==> src/rtl/wb_syscon_seq.sv <==
// ---------------------------------------------------------------------------
// wb_syscon_seq
//
// Wishbone SYSCON sequencer. From the single system clock it derives a
// slow-domain tick (slow_en_o, one cycle high every DIV cycles) and uses that
// tick to sequence the resets of CHANNELS Wishbone sub-domains:
//   HOLD    : every rst_o bit high for RST_CYCLES ticks after reset.
//   RELEASE : rst_o bits cleared one per tick, channel 0 first.
//   RUN     : normal operation; each channel can be put back into reset by
//             software through req_rst_i and is released again after
//             RST_CYCLES ticks.
//
// Build option:
//   WBXBC_SYSCON_STAGGER_EN  defined   -> staggered release (RELEASE state).
//                            undefined -> one extra tick after HOLD releases
//                                         every channel at once.
//
// Parameters:
//   CHANNELS   number of reset domains (>= 1)
//   DIV        fast-to-slow clock ratio (>= 2)
//   RST_CYCLES reset hold length in slow ticks (>= 1)
//
// Ports:
//   clk_i       in   system clock, rising edge
//   sync_rst_i  in   synchronous active-high reset
//   req_rst_i   in   [CHANNELS] per-channel software reset request (level)
//   slow_en_o   out  slow tick, registered
//   rst_o       out  [CHANNELS] per-channel synchronous active-high reset
//   ready_o     out  high in RUN while no channel is held in reset
// ---------------------------------------------------------------------------
module wb_syscon_seq #(
  parameter int CHANNELS   = 4,
  parameter int DIV        = 4,
  parameter int RST_CYCLES = 8
) (
  input  logic                clk_i,
  input  logic                sync_rst_i,
  input  logic [CHANNELS-1:0] req_rst_i,
  output logic                slow_en_o,
  output logic [CHANNELS-1:0] rst_o,
  output logic                ready_o
);

  localparam int DIV_W = $clog2(DIV);
  localparam int CNT_W = $clog2(RST_CYCLES + 1);

  // slow_en_o is registered, so it is loaded one count early to line up
  // with the cycle where div_cnt reaches DIV-1.
  localparam logic [DIV_W-1:0] DIV_PRE  = DIV_W'(DIV - 2);
  localparam logic [DIV_W-1:0] DIV_LAST = DIV_W'(DIV - 1);
  localparam logic [CNT_W-1:0] CNT_LAST = CNT_W'(RST_CYCLES - 1);

`ifdef WBXBC_SYSCON_STAGGER_EN
  localparam int IDX_W = (CHANNELS > 1) ? $clog2(CHANNELS) : 1;
  localparam logic [IDX_W-1:0] IDX_LAST = IDX_W'(CHANNELS - 1);

  typedef enum logic [1:0] {
    ST_HOLD,
    ST_RELEASE,
    ST_RUN
  } state_t;
`else
  typedef enum logic [1:0] {
    ST_HOLD,
    ST_RELEASE_ALL,
    ST_RUN
  } state_t;
`endif

  state_t              state;
  logic [DIV_W-1:0]    div_cnt;
  logic [CNT_W-1:0]    tick_cnt;
  logic [CNT_W-1:0]    hold_cnt [CHANNELS];
  logic [CHANNELS-1:0] pend;
`ifdef WBXBC_SYSCON_STAGGER_EN
  logic [IDX_W-1:0]    idx;
`endif

  // Clock divider: free-running modulo-DIV count and the registered tick.
  always_ff @(posedge clk_i) begin
    if (sync_rst_i) begin
      div_cnt   <= '0;
      slow_en_o <= 1'b0;
    end else begin
      slow_en_o <= (div_cnt == DIV_PRE);
      if (div_cnt == DIV_LAST) begin
        div_cnt <= '0;
      end else begin
        div_cnt <= div_cnt + DIV_W'(1);
      end
    end
  end

  // Reset sequencer. All state advances only on slow ticks, except the
  // pending flags, which capture a request in any RUN cycle so a one-cycle
  // pulse between ticks is not lost.
  always_ff @(posedge clk_i) begin
    if (sync_rst_i) begin
      state    <= ST_HOLD;
      tick_cnt <= '0;
      rst_o    <= '1;
      pend     <= '0;
`ifdef WBXBC_SYSCON_STAGGER_EN
      idx      <= '0;
`endif
      for (int n = 0; n < CHANNELS; n++) begin
        hold_cnt[n] <= '0;
      end
    end else begin
      case (state)
        ST_HOLD: begin
          if (slow_en_o) begin
            if (tick_cnt == CNT_LAST) begin
              tick_cnt <= '0;
`ifdef WBXBC_SYSCON_STAGGER_EN
              state    <= ST_RELEASE;
`else
              state    <= ST_RELEASE_ALL;
`endif
            end else begin
              tick_cnt <= tick_cnt + CNT_W'(1);
            end
          end
        end

`ifdef WBXBC_SYSCON_STAGGER_EN
        ST_RELEASE: begin
          if (slow_en_o) begin
            rst_o[idx] <= 1'b0;
            if (idx == IDX_LAST) begin
              idx   <= '0;
              state <= ST_RUN;
            end else begin
              idx <= idx + IDX_W'(1);
            end
          end
        end
`else
        ST_RELEASE_ALL: begin
          if (slow_en_o) begin
            rst_o <= '0;
            state <= ST_RUN;
          end
        end
`endif

        ST_RUN: begin
          for (int n = 0; n < CHANNELS; n++) begin
            if (slow_en_o) begin
              // A request seen on the tick itself is honoured on that tick;
              // re-requesting while in reset restarts the hold.
              if (pend[n] || req_rst_i[n]) begin
                rst_o[n]    <= 1'b1;
                hold_cnt[n] <= '0;
                pend[n]     <= 1'b0;
              end else if (rst_o[n]) begin
                if (hold_cnt[n] == CNT_LAST) begin
                  rst_o[n]    <= 1'b0;
                  hold_cnt[n] <= '0;
                end else begin
                  hold_cnt[n] <= hold_cnt[n] + CNT_W'(1);
                end
              end
            end else if (req_rst_i[n]) begin
              pend[n] <= 1'b1;
            end
          end
        end

        default: begin
          state <= ST_HOLD;
        end
      endcase
    end
  end

  // Derived directly from registered state, so it moves on the same edge
  // as the last rst_o bit.
  assign ready_o = (state == ST_RUN) && !(|rst_o);

endmodule

==> config.mk <==
export PLATFORM = ihp-sg13g2
export DESIGN_NAME = wb_syscon_seq
export DESIGN_NICKNAME = d
export VERILOG_FILES = /design/src/rtl/wb_syscon_seq.sv
export SDC_FILE = /design/constraint.sdc
export NUM_CORES = 1
export LEC_CHECK = 0
export ABC_AREA = 1
export BUFFER_PORTS_ARGS = -buffer_cell sg13g2_buf_2
export CAP_MARGIN = 20
export CELL_PAD_IN_SITES_DETAIL_PLACEMENT = 0
export CELL_PAD_IN_SITES_GLOBAL_PLACEMENT = 2
export CORE_ASPECT_RATIO = 0.6
export CORE_UTILIZATION = 31
export CTS_CLUSTER_DIAMETER = 50
export DETAILED_ROUTE_END_ITERATION = 12
export HOLD_SLACK_MARGIN = 0.1
export PLACE_DENSITY_LB_ADDON = 0.1
export SYNTH_ARGS = -nofsm -noshare
export SYNTH_HDL_FRONTEND = slang
export SYNTH_SLANG_ARGS = --single-unit
==> constraint.sdc <==
create_clock -name clk_i -period 2.35 [get_ports clk_i]
set_input_delay 0.3525 -clock clk_i [delete_from_list [all_inputs] [get_ports clk_i]]
set_output_delay 0.3525 -clock clk_i [all_outputs]
set_load 0.01 [all_outputs]
==> results of run 1 <==
worst min-delay path by stage:
stage / endpoint / depth (start not counted) / slack (ns) / from
2_1_floorplan: div_cnt[0]$_SDFF_PP0_ / 1 / 0.24 / div_cnt[0]$_SDFF_PP0_
3_3_place_gp: div_cnt[0]$_SDFF_PP0_ / 1 / 0.26 / div_cnt[0]$_SDFF_PP0_
3_5_place_dp: div_cnt[0]$_SDFF_PP0_ / 1 / 0.26 / div_cnt[0]$_SDFF_PP0_
4_1_cts: div_cnt[0]$_SDFF_PP0_ / 1 / 0.27 / div_cnt[0]$_SDFF_PP0_
5_1_grt: div_cnt[0]$_SDFF_PP0_ / 1 / 0.28 / div_cnt[0]$_SDFF_PP0_
6_report: div_cnt[0]$_SDFF_PP0_ / 1 / 0.26 / div_cnt[0]$_SDFF_PP0_
flip-flops by register name, summed over array words and instances (netlist names):
name / cells
hold_cnt: 16
state: 2
slow_en_o: 1
div_cnt: 2
tick_cnt: 4
rst_o: 4
pend: 4
cell usage after synthesis, types with 2 or more instances:
library cell | number | area share [%]
a21oi_1 | 14 | 4.1
nand2b_1 | 4 | 1.2
nand3_1 | 26 | 7.6
nand4_1 | 4 | 1.4
dfrbpq_1 | 33 | 52
o21ai_1 | 5 | 1.5
nor2_1 | 10 | 2.3
nor3_2 | 4 | 2.1
buf_2 | 2 | 0.59
inv_1 | 33 | 5.8
nor2b_1 | 5 | 1.5
and2_1 | 5 | 1.5
nand2_1 | 57 | 13
nor3_1 | 12 | 3.5
metal layers:
| layer | GRT usage, % | vias up |
|---|---|---|
| Metal5 | 0 | - |
| Metal4 | 0 | 0 |
| Metal3 | 8.27 | 8 |
| Metal2 | 9.33 | 627 |
| Metal1 | - | 812 |
cells by family (layout without fill, tap and decap cells):
logic type             count (synthesis)  count (layout)  share of synthesized area [%]
buffers and inverters                 37              65                           6.96
DFF                                   33              33                           52.1
AOI/OAI and AO/OA                     20              20                           5.91
and+or+nand+nor                      128             128                           34.8
other                                  1              33                          0.234
final cells by class:
class	instances	share of cell area, %
Multi-Input combinational cell	148	35.0
Inverter	35	5.49
Clock inverter	7	1.06
Clock buffer	9	3.62
Timing Repair Buffer	14	3.37
Tie cell	33	6.64
Sequential cell	33	44.8
through the flow:
stage / hold WS [ns] / area (um^2) / instances / utilization, % / power [uW]
floorplan: 0.244 / 3330 / 251 / - / 784
global placement: 0.260 / 3440 / 263 / 35.3 / 793
finish: 0.265 / 3610 / 279 / 37.1 / 1080
CTS: 0.271 / 3610 / 279 / 37.1 / 1100
detailed placement: 0.260 / 3440 / 263 / 35.3 / 793
global route: 0.283 / 3610 / 279 / 37.1 / 1130
report_power, final:
group | internal, uW | switching [uW] | total (uW)
combinational | 7.15 | 20.9 | 28.1
clock | 149 | 148 | 297
sequential | 754 | 1.67 | 756
==> flow_summary_export.csv, run 1 <==
group,metric,value,unit
run_status,status,"complete, no violations",
setup_path,crit_slowest_cell,"dfrbpq_1",
final_layout,drive_gt1_share,9.32,%
sta,drv_fanout,0,
global_route,grt_usage,4.39,%
hold_path,min_path_type,"reg2reg",
synth,synth-seq-cells,33,
routing,drc,0,
floorplan,taps,0,
floorplan,die_area,0.0185,mm^2
global_route,grt_first_pass_wirelength,8620,um
floorplan,die_w,164,um
setup_path,rr_startpoint,"state[1]$_SDFFE_PP0P_",
routing,drt_iter0_markers,37,
clock_network,clk_latency,0.23,ns
sta,finalCritPeriodShare,52.8,%
routing,wl_metal2,2440,um
sta,final.setup.tns,0,ns
clock_network,clock_path_buffers,2,
synth,synth-main-ff-cell,"dfrbpq_1",
final_layout,final_cell_mix,"nand2_1, inv_1, dfrbpq_1, tiehi, nand3_1",
synth,netlist_area,0.00310,mm^2
job,cap_viol_max_count,0,
setup_path,cp_max_fo,6,
final_layout,n_fill_cell,650,
setup_path,critPathLaunchType,"flop",
sta,finalClockSkew,0.00580,ns
setup_path,crit_start,"rst_o[0]$_SDFFE_PP1P_",
setup_path,r2r-end,"hold_cnt[2][3]$_SDFFCE_PN0P_",
routing,wl_per_cell,17.9,um
clock_network,cts_hold_buf,0,
synth,yosys.cell_types.count,19,
setup_path,crit_chain,"nor4_1, and2_1, buf_2",
clock_network,postCtsSetupRepairBufs,0,
global_route,grt_max_degree,9,
clock_network,numClockSinks,33,
clock_network,cts_tree,"built",
setup_path,worstSetupPathType,"reg2out",
final_layout,nets,280,
sta,setup_violations,0,
setup_path,critPathTopFamily,"simple AND/OR/NAND/NOR gates",
place,numPortBuffers,11,
setup_path,slowest_delay,0.24,ns
global_route,antenna_found_initial,0,
routing,wl_metal4,36,um
sta,rsz0062_at_grt,"false",
final_layout,multi_input_area,0.00126,mm^2
clock_network,htree_levels,3,
routing,via_per_inst,5.19,
setup_path,critical_path_arrival,0.89,ns
clock_network,clkTransAtPathRegs,0.04,ns
final_layout,regArea,0.00162,mm^2
floorplan,row_count,20,
setup_path,cp_num_cells,3,
setup_path,cp-end-kind,"output port",
setup_path,reg2reg_slack,1.14,ns
sta,max_freq,806,MHz
synth,avgSynthCellArea,14.2,um^2
setup_path,critPathRequiredTime,2.00,ns
place,place_congestion,0.450,
floorplan,core,0.00973,mm^2
sta,fin_crit,1.24,ns
pwr,peakVddDrop,2.93,mV
setup_path,critPathBufInv,1,
floorplan,initial_utilization,31.9,%
sta,worst_pin_slew,0.332,ns
floorplan,die_h,112,um
routing,drt_first_pass_iters,4,
place,post-place-ws,1.13,ns
synth,synthCells,219,
global_route,grt_pass1_vias,1527,
sta,hold_violations,0,
pwr,power_density,300,mW/mm^2
synth,yosysWarnings,1,
floorplan,pin_count,12,
sta,max_slew_margin,86.7,%
final_layout,area_growth_syn_to_layout,16.3,%
final_layout,final_common_cell,"nand2_1",
routing,dr_wl_metal3,2520,um
setup_path,r2r_cells,6,
clock_network,cts_inserted_buffers,9,
final_layout,diodes,0,
clock_network,cts_resized,0,
sta,setup_slack,1.11,ns
clock_network,root_buffer,"buf_4",
routing,wirelength,4990,um
synth,seq_area_frac_synth,52.1,%
routing,top_layer_used,"Metal4",
global_route,grt_overflow,0,
place,hpwl,3740,um
routing,vias,1447,
setup_path,setup.worst_path.end,"ready_o",
routing,ant_nets,0,
sta,maxSlewViolCount,0,
pwr,p_leak,0.386,uW
Note: power is estimated with default switching activity, not from simulation.
==> inputs of run 2 (changes only) <==
ABC_AREA = 0   (was 1)
clock period = 1.1 ns   (was 2.35 ns; I/O delays follow)
==> flow_summary_export.csv, run 2 <==
group,metric,value,unit
sta,maxSlewViolCount,0,
floorplan,core,0.00991,mm^2
global_route,grt_first_pass_wirelength,9600,um
pwr,peakVddDrop,3.37,mV
routing,drt_iter0_markers,64,
synth,synth_compound_area_share,12.1,%
floorplan,row_count,20,
clock_network,clock_path_buffers,2,
run_status,status,"complete, no violations",
synth,avgSynthCellArea,15.9,um^2
setup_path,cp_max_fo,8,
clock_network,root_buffer,"buf_4",
clock_network,clk_latency,0.23,ns
pwr,power_density,609,mW/mm^2
synth,synthXorXnorAreaFrac,0.452,%
sta,final.setup.tns,0,ns
global_route,grt_pass1_vias,1633,
synth,yosys.cell_types.count,26,
routing,wirelength,5920,um
global_route,grt_overflow,0,
final_layout,largest_register,"hold_cnt",
clock_network,htree_levels,3,
sta,max_slew_margin,91.0,%
place,numPortBuffers,11,
final_layout,final_cell_mix,"tiehi, dfrbpq_1, nand2_1, inv_1, a21oi_1",
final_layout,drive_gt1_share,10.3,%
synth,synth-main-ff-cell,"dfrbpq_1",
routing,ant_nets,0,
sta,finalClockSkew,0.00416,ns
sta,max_freq,979,MHz
final_layout,area_growth_syn_to_layout,18.8,%
routing,drc,0,
routing,vias,1543,
sta,hold_violations,0,
synth,synthMuxAreaShare,0.565,%
final_layout,largest_reg_flops,16,
synth,synth_comb_area_leader,"simple AND/OR/NAND/NOR gates",
place,post-place-ws,0.0725,ns
place,place_inst,255,
final_layout,finish.instance_area,0.00381,mm^2
pwr,p_leak,0.386,uW
setup_path,cp-end-kind,"flop",
clock_network,numClockSinks,33,
final_layout,stdcell_count,273,
global_route,antenna_found_initial,0,
final_layout,n_fill_cell,666,
sta,drv_fanout,0,
routing,wl_per_cell,21.7,um
synth,synth.most_common_cell,"dfrbpq_1",
setup_path,reg2reg_slack,0.08,ns
place,place_congestion,0.454,
synth,synthCells,202,
clock_network,cts_tree,"built",
synth,netlist_area,0.00321,mm^2
synth,synth.top_cell.area_share,50.3,%
floorplan,die_w,166,um
floorplan,pin_count,12,
setup_path,rr_startpoint,"state[0]$_SDFFE_PP0P_",
floorplan,die_area,0.0189,mm^2
floorplan,taps,0,
final_layout,final_common_cell,"tiehi",
place,hpwl,4350,um
job,cap_viol_max_count,0,
final_layout,final_util,38.5,%
routing,via_per_inst,5.65,
synth,synth_simple_gate_area_share,31.7,%
setup_path,r2r_cells,5,
hold_path,holdPathEnd,"pend[2]$_SDFFE_PP0P_",
setup_path,r2r-end,"hold_cnt[0][1]$_SDFFCE_PN0P_",
clock_network,clkTransAtPathRegs,0.04,ns
synth,synth.area.top_cells,"dfrbpq_1, or4_1, a21oi_1",
hold_path,min_from,"req_rst_i[2]",
sta,setup_slack,0.0787,ns
synth,yosysWarnings,1,
setup_path,critPathRequiredTime,1.20,ns
hold_path,min_path_type,"in2reg",
place,placed_cell_area,0.00362,mm^2
synth,seq_area_frac_synth,50.3,%
global_route,grt_usage,4.71,%
sta,worst_pin_slew,0.225,ns
setup_path,critPathLaunchType,"flop",
sta,fin_crit,1.02,ns
global_route,grt_max_degree,9,
final_layout,diodes,0,
hold_path,hold_depth,3,
clock_network,cts_inserted_buffers,9,
synth,yosys.area.top_type,"dfrbpq_1",
floorplan,initial_utilization,32.4,%
final_layout,nets,274,
sta,finalCritPeriodShare,92.8,%
sta,setup_violations,0,
setup_path,worstSetupPathType,"reg2reg",
floorplan,die_h,114,um
routing,drt_first_pass_iters,4,
synth,synth_commonest_cells,"dfrbpq_1, nand2_1, a21oi_1, o21ai_1, or4_1",
setup_path,critical_path_arrival,1.12,ns
synth,synth-seq-cells,33,
## run 2: cell count changes in the layout (fill, tap and decap cells not counted), sizes merged, moves of 4 or more
cell	previous run	this run
nor3	16	9
buf	23	41
or4	0	14
or2	0	13
a221oi	0	4
o21ai	5	14
inv	42	18
nand3	26	10
a21o	0	4
nand2	57	21
nand3b	0	4
## run 2: worst max-delay path by stage
stage	start	end	slack [ns]
after floorplan	slow_en_o$_SDFF_PP0_	hold_cnt[0][0]$_SDFFCE_PN0P_	0.21
after global placement	slow_en_o$_SDFF_PP0_	rst_o[3]$_SDFFE_PP1P_	0.12
after detailed placement	state[0]$_SDFFE_PP0P_	hold_cnt[2][3]$_SDFFCE_PN0P_	0.07
after CTS	state[1]$_SDFFE_PP0P_	ready_o	0.0005
after global routing	state[1]$_SDFFE_PP0P_	ready_o	-0.009
final	state[0]$_SDFFE_PP0P_	hold_cnt[0][1]$_SDFFCE_PN0P_	0.08
## run 2: routing by layer
metal	routed length [um]	GRT usage, %	vias up
Metal5	0	0	-
Metal4	107	0	0
Metal3	2790	7.69	21
Metal2	3020	11.7	685
Metal1	-	-	837
## run 2: area by class of cell
cell class                      count  area [um^2]  area share, %
Clock buffer                        9          131           3.43
Multi-Input combinational cell    148         1450           38.1
Sequential cell                    33         1620           42.4
Tie cell                           33          240           6.28
Timing Repair Buffer               32          276           7.23
Inverter                           11         59.9           1.57
Clock inverter                      7         38.1          0.999
## run 2: report_power, final
part           total, uW  internal (uW)  switching (uW)
clock                630            319             311
combinational       79.0           26.5            52.5
sequential          1620           1610            4.40
## run 2: kinds of logic after synthesis
kind of cell           count (synthesis)
buffers and inverters                 20
AND/OR/NAND/NOR                      107
XOR/XNOR                               1
multiplexers                           1
flip-flops                            33
AO/OA/AOI/OAI                         39
other                                  1
## run 2: through the flow
step           total power (uW)  hold WS (ns)
2_1_floorplan              1680         0.249
3_3_place_gp               1710         0.265
3_5_place_dp               1710         0.270
4_1_cts                    2350         0.130
5_1_grt                    2430         0.130
6_report                   2320         0.147
## run 2: worst max-delay path, stage by stage, from the launching register on
cell and delay [ns]:
dfrbpq_1 0.21, nand3b_1 0.11, buf_2 0.12, buf_1 0.16
or4_1 0.24, o21ai_1 0.05
## run 2: timing repair
action | CTS | global route
setup buffers | 0 | 3
pin swaps | 0 | 0
endpoints found under the setup margin | 1 | 2
gates resized for setup | 0 | 3
hold buffers | 0 | 0
==> inputs of run 3 (changes only) <==
BUFFER_PORTS_ARGS = -buffer_cell sg13g2_buf_4   (was -buffer_cell sg13g2_buf_2)
==> flow_summary_export.csv, run 3 (synthesis results as in run 2) <==
group,metric,value,unit
pwr,p_leak,0.385,uW
floorplan,die_area,0.0189,mm^2
global_route,grt_first_pass_wirelength,9380,um
clock_network,clk_latency,0.23,ns
clock_network,cts_tree,"built",
routing,wl_per_cell,21.0,um
global_route,grt_max_degree,9,
global_route,antenna_found_initial,0,
sta,setup_violations,0,
sta,hold_violations,0,
routing,drt_iter0_markers,62,
global_route,grt_pass1_vias,1630,
floorplan,taps,0,
sta,maxSlewViolCount,0,
sta,final.setup.tns,0,ns
final_layout,drive_gt1_share,12.1,%
setup_path,critical_path_arrival,0.87,ns
final_layout,nets,273,
floorplan,die_w,166,um
sta,max_freq,970,MHz
floorplan,pin_count,12,
clock_network,clock_path_buffers,2,
setup_path,worstSetupPathType,"reg2out",
place,post-place-ws,0.0904,ns
global_route,grt_usage,4.54,%
clock_network,root_buffer,"buf_4",
job,cap_viol_max_count,0,
clock_network,clkTransAtPathRegs,0.04,ns
sta,fin_crit,1.03,ns
routing,via_per_inst,5.52,
place,hpwl,4340,um
floorplan,die_h,114,um
clock_network,htree_levels,3,
routing,vias,1501,
final_layout,largest_register,"hold_cnt",
final_layout,n_fill_cell,667,
routing,wirelength,5720,um
global_route,grt_overflow,0,
sta,max_slew_margin,91.9,%
place,place_congestion,0.453,
clock_network,cts_inserted_buffers,9,
final_layout,largest_reg_flops,16,
sta,finalClockSkew,0.00447,ns
setup_path,critPathRequiredTime,0.94,ns
final_layout,area_growth_syn_to_layout,20.7,%
clock_network,numClockSinks,33,
routing,wl_metal4,10,um
pwr,power_density,601,mW/mm^2
routing,dr_wl_metal3,3030,um
sta,finalCritPeriodShare,93.7,%
final_layout,final_cell_mix,"tiehi, dfrbpq_1, buf_4, nand2_1, inv_1",
routing,ant_nets,0,
routing,drt_first_pass_iters,4,
final_layout,diodes,0,
sta,worst_pin_slew,0.204,ns
run_status,status,"complete, no violations",
sta,setup_slack,0.0691,ns
hold_path,min_path_type,"in2reg",
routing,drc,0,
place,numPortBuffers,11,
final_layout,final_util,39.1,%
setup_path,cp_max_fo,7,
pwr,peakVddDrop,4.81,mV
floorplan,initial_utilization,32.4,%
routing,wl_metal2,2680,um
setup_path,cp-end-kind,"output port",
sta,drv_fanout,0,
sta,rsz0062_at_grt,"false",
floorplan,row_count,20,
final_layout,final_common_cell,"tiehi",
setup_path,critPathLaunchType,"flop",
floorplan,core,0.00991,mm^2
run 3: changes by cell type in the layout (fill, tap and decap cells not counted):
cell	previous run	this run
dfrbpq_1	32	29
buf_4	9	22
buf_1	16	12
nor4_2	1	0
buf_2	15	5
dfrbpq_2	1	4
nor4_1	2	3
run 3: path summary, 6_finish.rpt:
kind	start	end	slack, ns	cells past startpoint
setup / recovery	state[0]$_SDFFE_PP0P_	ready_o	0.07	5
hold / removal	req_rst_i[1]	pend[1]$_SDFFE_PP0P_	0.13	3
hold reg to reg	tick_cnt[3]$_SDFFE_PP0P_	tick_cnt[3]$_SDFFE_PP0P_	0.27	2
setup reg to reg	state[1]$_SDFFE_PP0P_	hold_cnt[3][0]$_SDFFCE_PN0P_	0.11	5
run 3: power breakdown:
group / internal, uW / total (uW) / switching [uW]
Combinational: 30.5 / 83.8 / 53.2
Clock: 318 / 632 / 313
Sequential: 1610 / 1620 / 4.23
Total: 1960 / 2330 / 371
run 3: per-layer routing:
metal	GRT usage (%)	up-vias	part of all wire, %
Metal5	0	-	0
Metal4	0	0	0.17
Metal3	8.54	4	53
Metal2	9.71	663	47
Metal1	-	834	-
run 3: layout make-up:
class / count / area (um^2) / share of cell area (%)
sequential: 33 / 1620 / 41.9
timing repair buffer: 31 / 345 / 8.89
clock inverter: 7 / 38.1 / 0.983
clock buffer: 9 / 131 / 3.37
multi-input combinational: 148 / 1440 / 37.2
tie: 33 / 240 / 6.18
inverter: 11 / 59.9 / 1.54
run 3: repair_timing:
action                     4_1_cts  5_1_grt
setup buffers                    0        0
setup endpoints to repair        1        3
hold buffers                     0        0
resized for setup                2        7
cloned                           0        0
run 3: metrics by stage:
step | hold slack [ns] | cells | total power [uW] | instance area (um^2)
4_1_cts | 0.124 | 272 | 2350 | 3850
3_5_place_dp | 0.262 | 256 | 1720 | 3680
5_1_grt | 0.112 | 272 | 2430 | 3880
2_1_floorplan | 0.249 | 234 | 1680 | 3440
6_report | 0.133 | 272 | 2330 | 3880
3_3_place_gp | 0.264 | 256 | 1720 | 3680
run 3: worst max-delay path, stage by stage, from the launching register on:
cell	delay (ns)
dfrbpq_2	0.19
buf_4	0.09
nor2b_2	0.07
buf_8	0.10
and2_1	0.09
buf_4	0.09
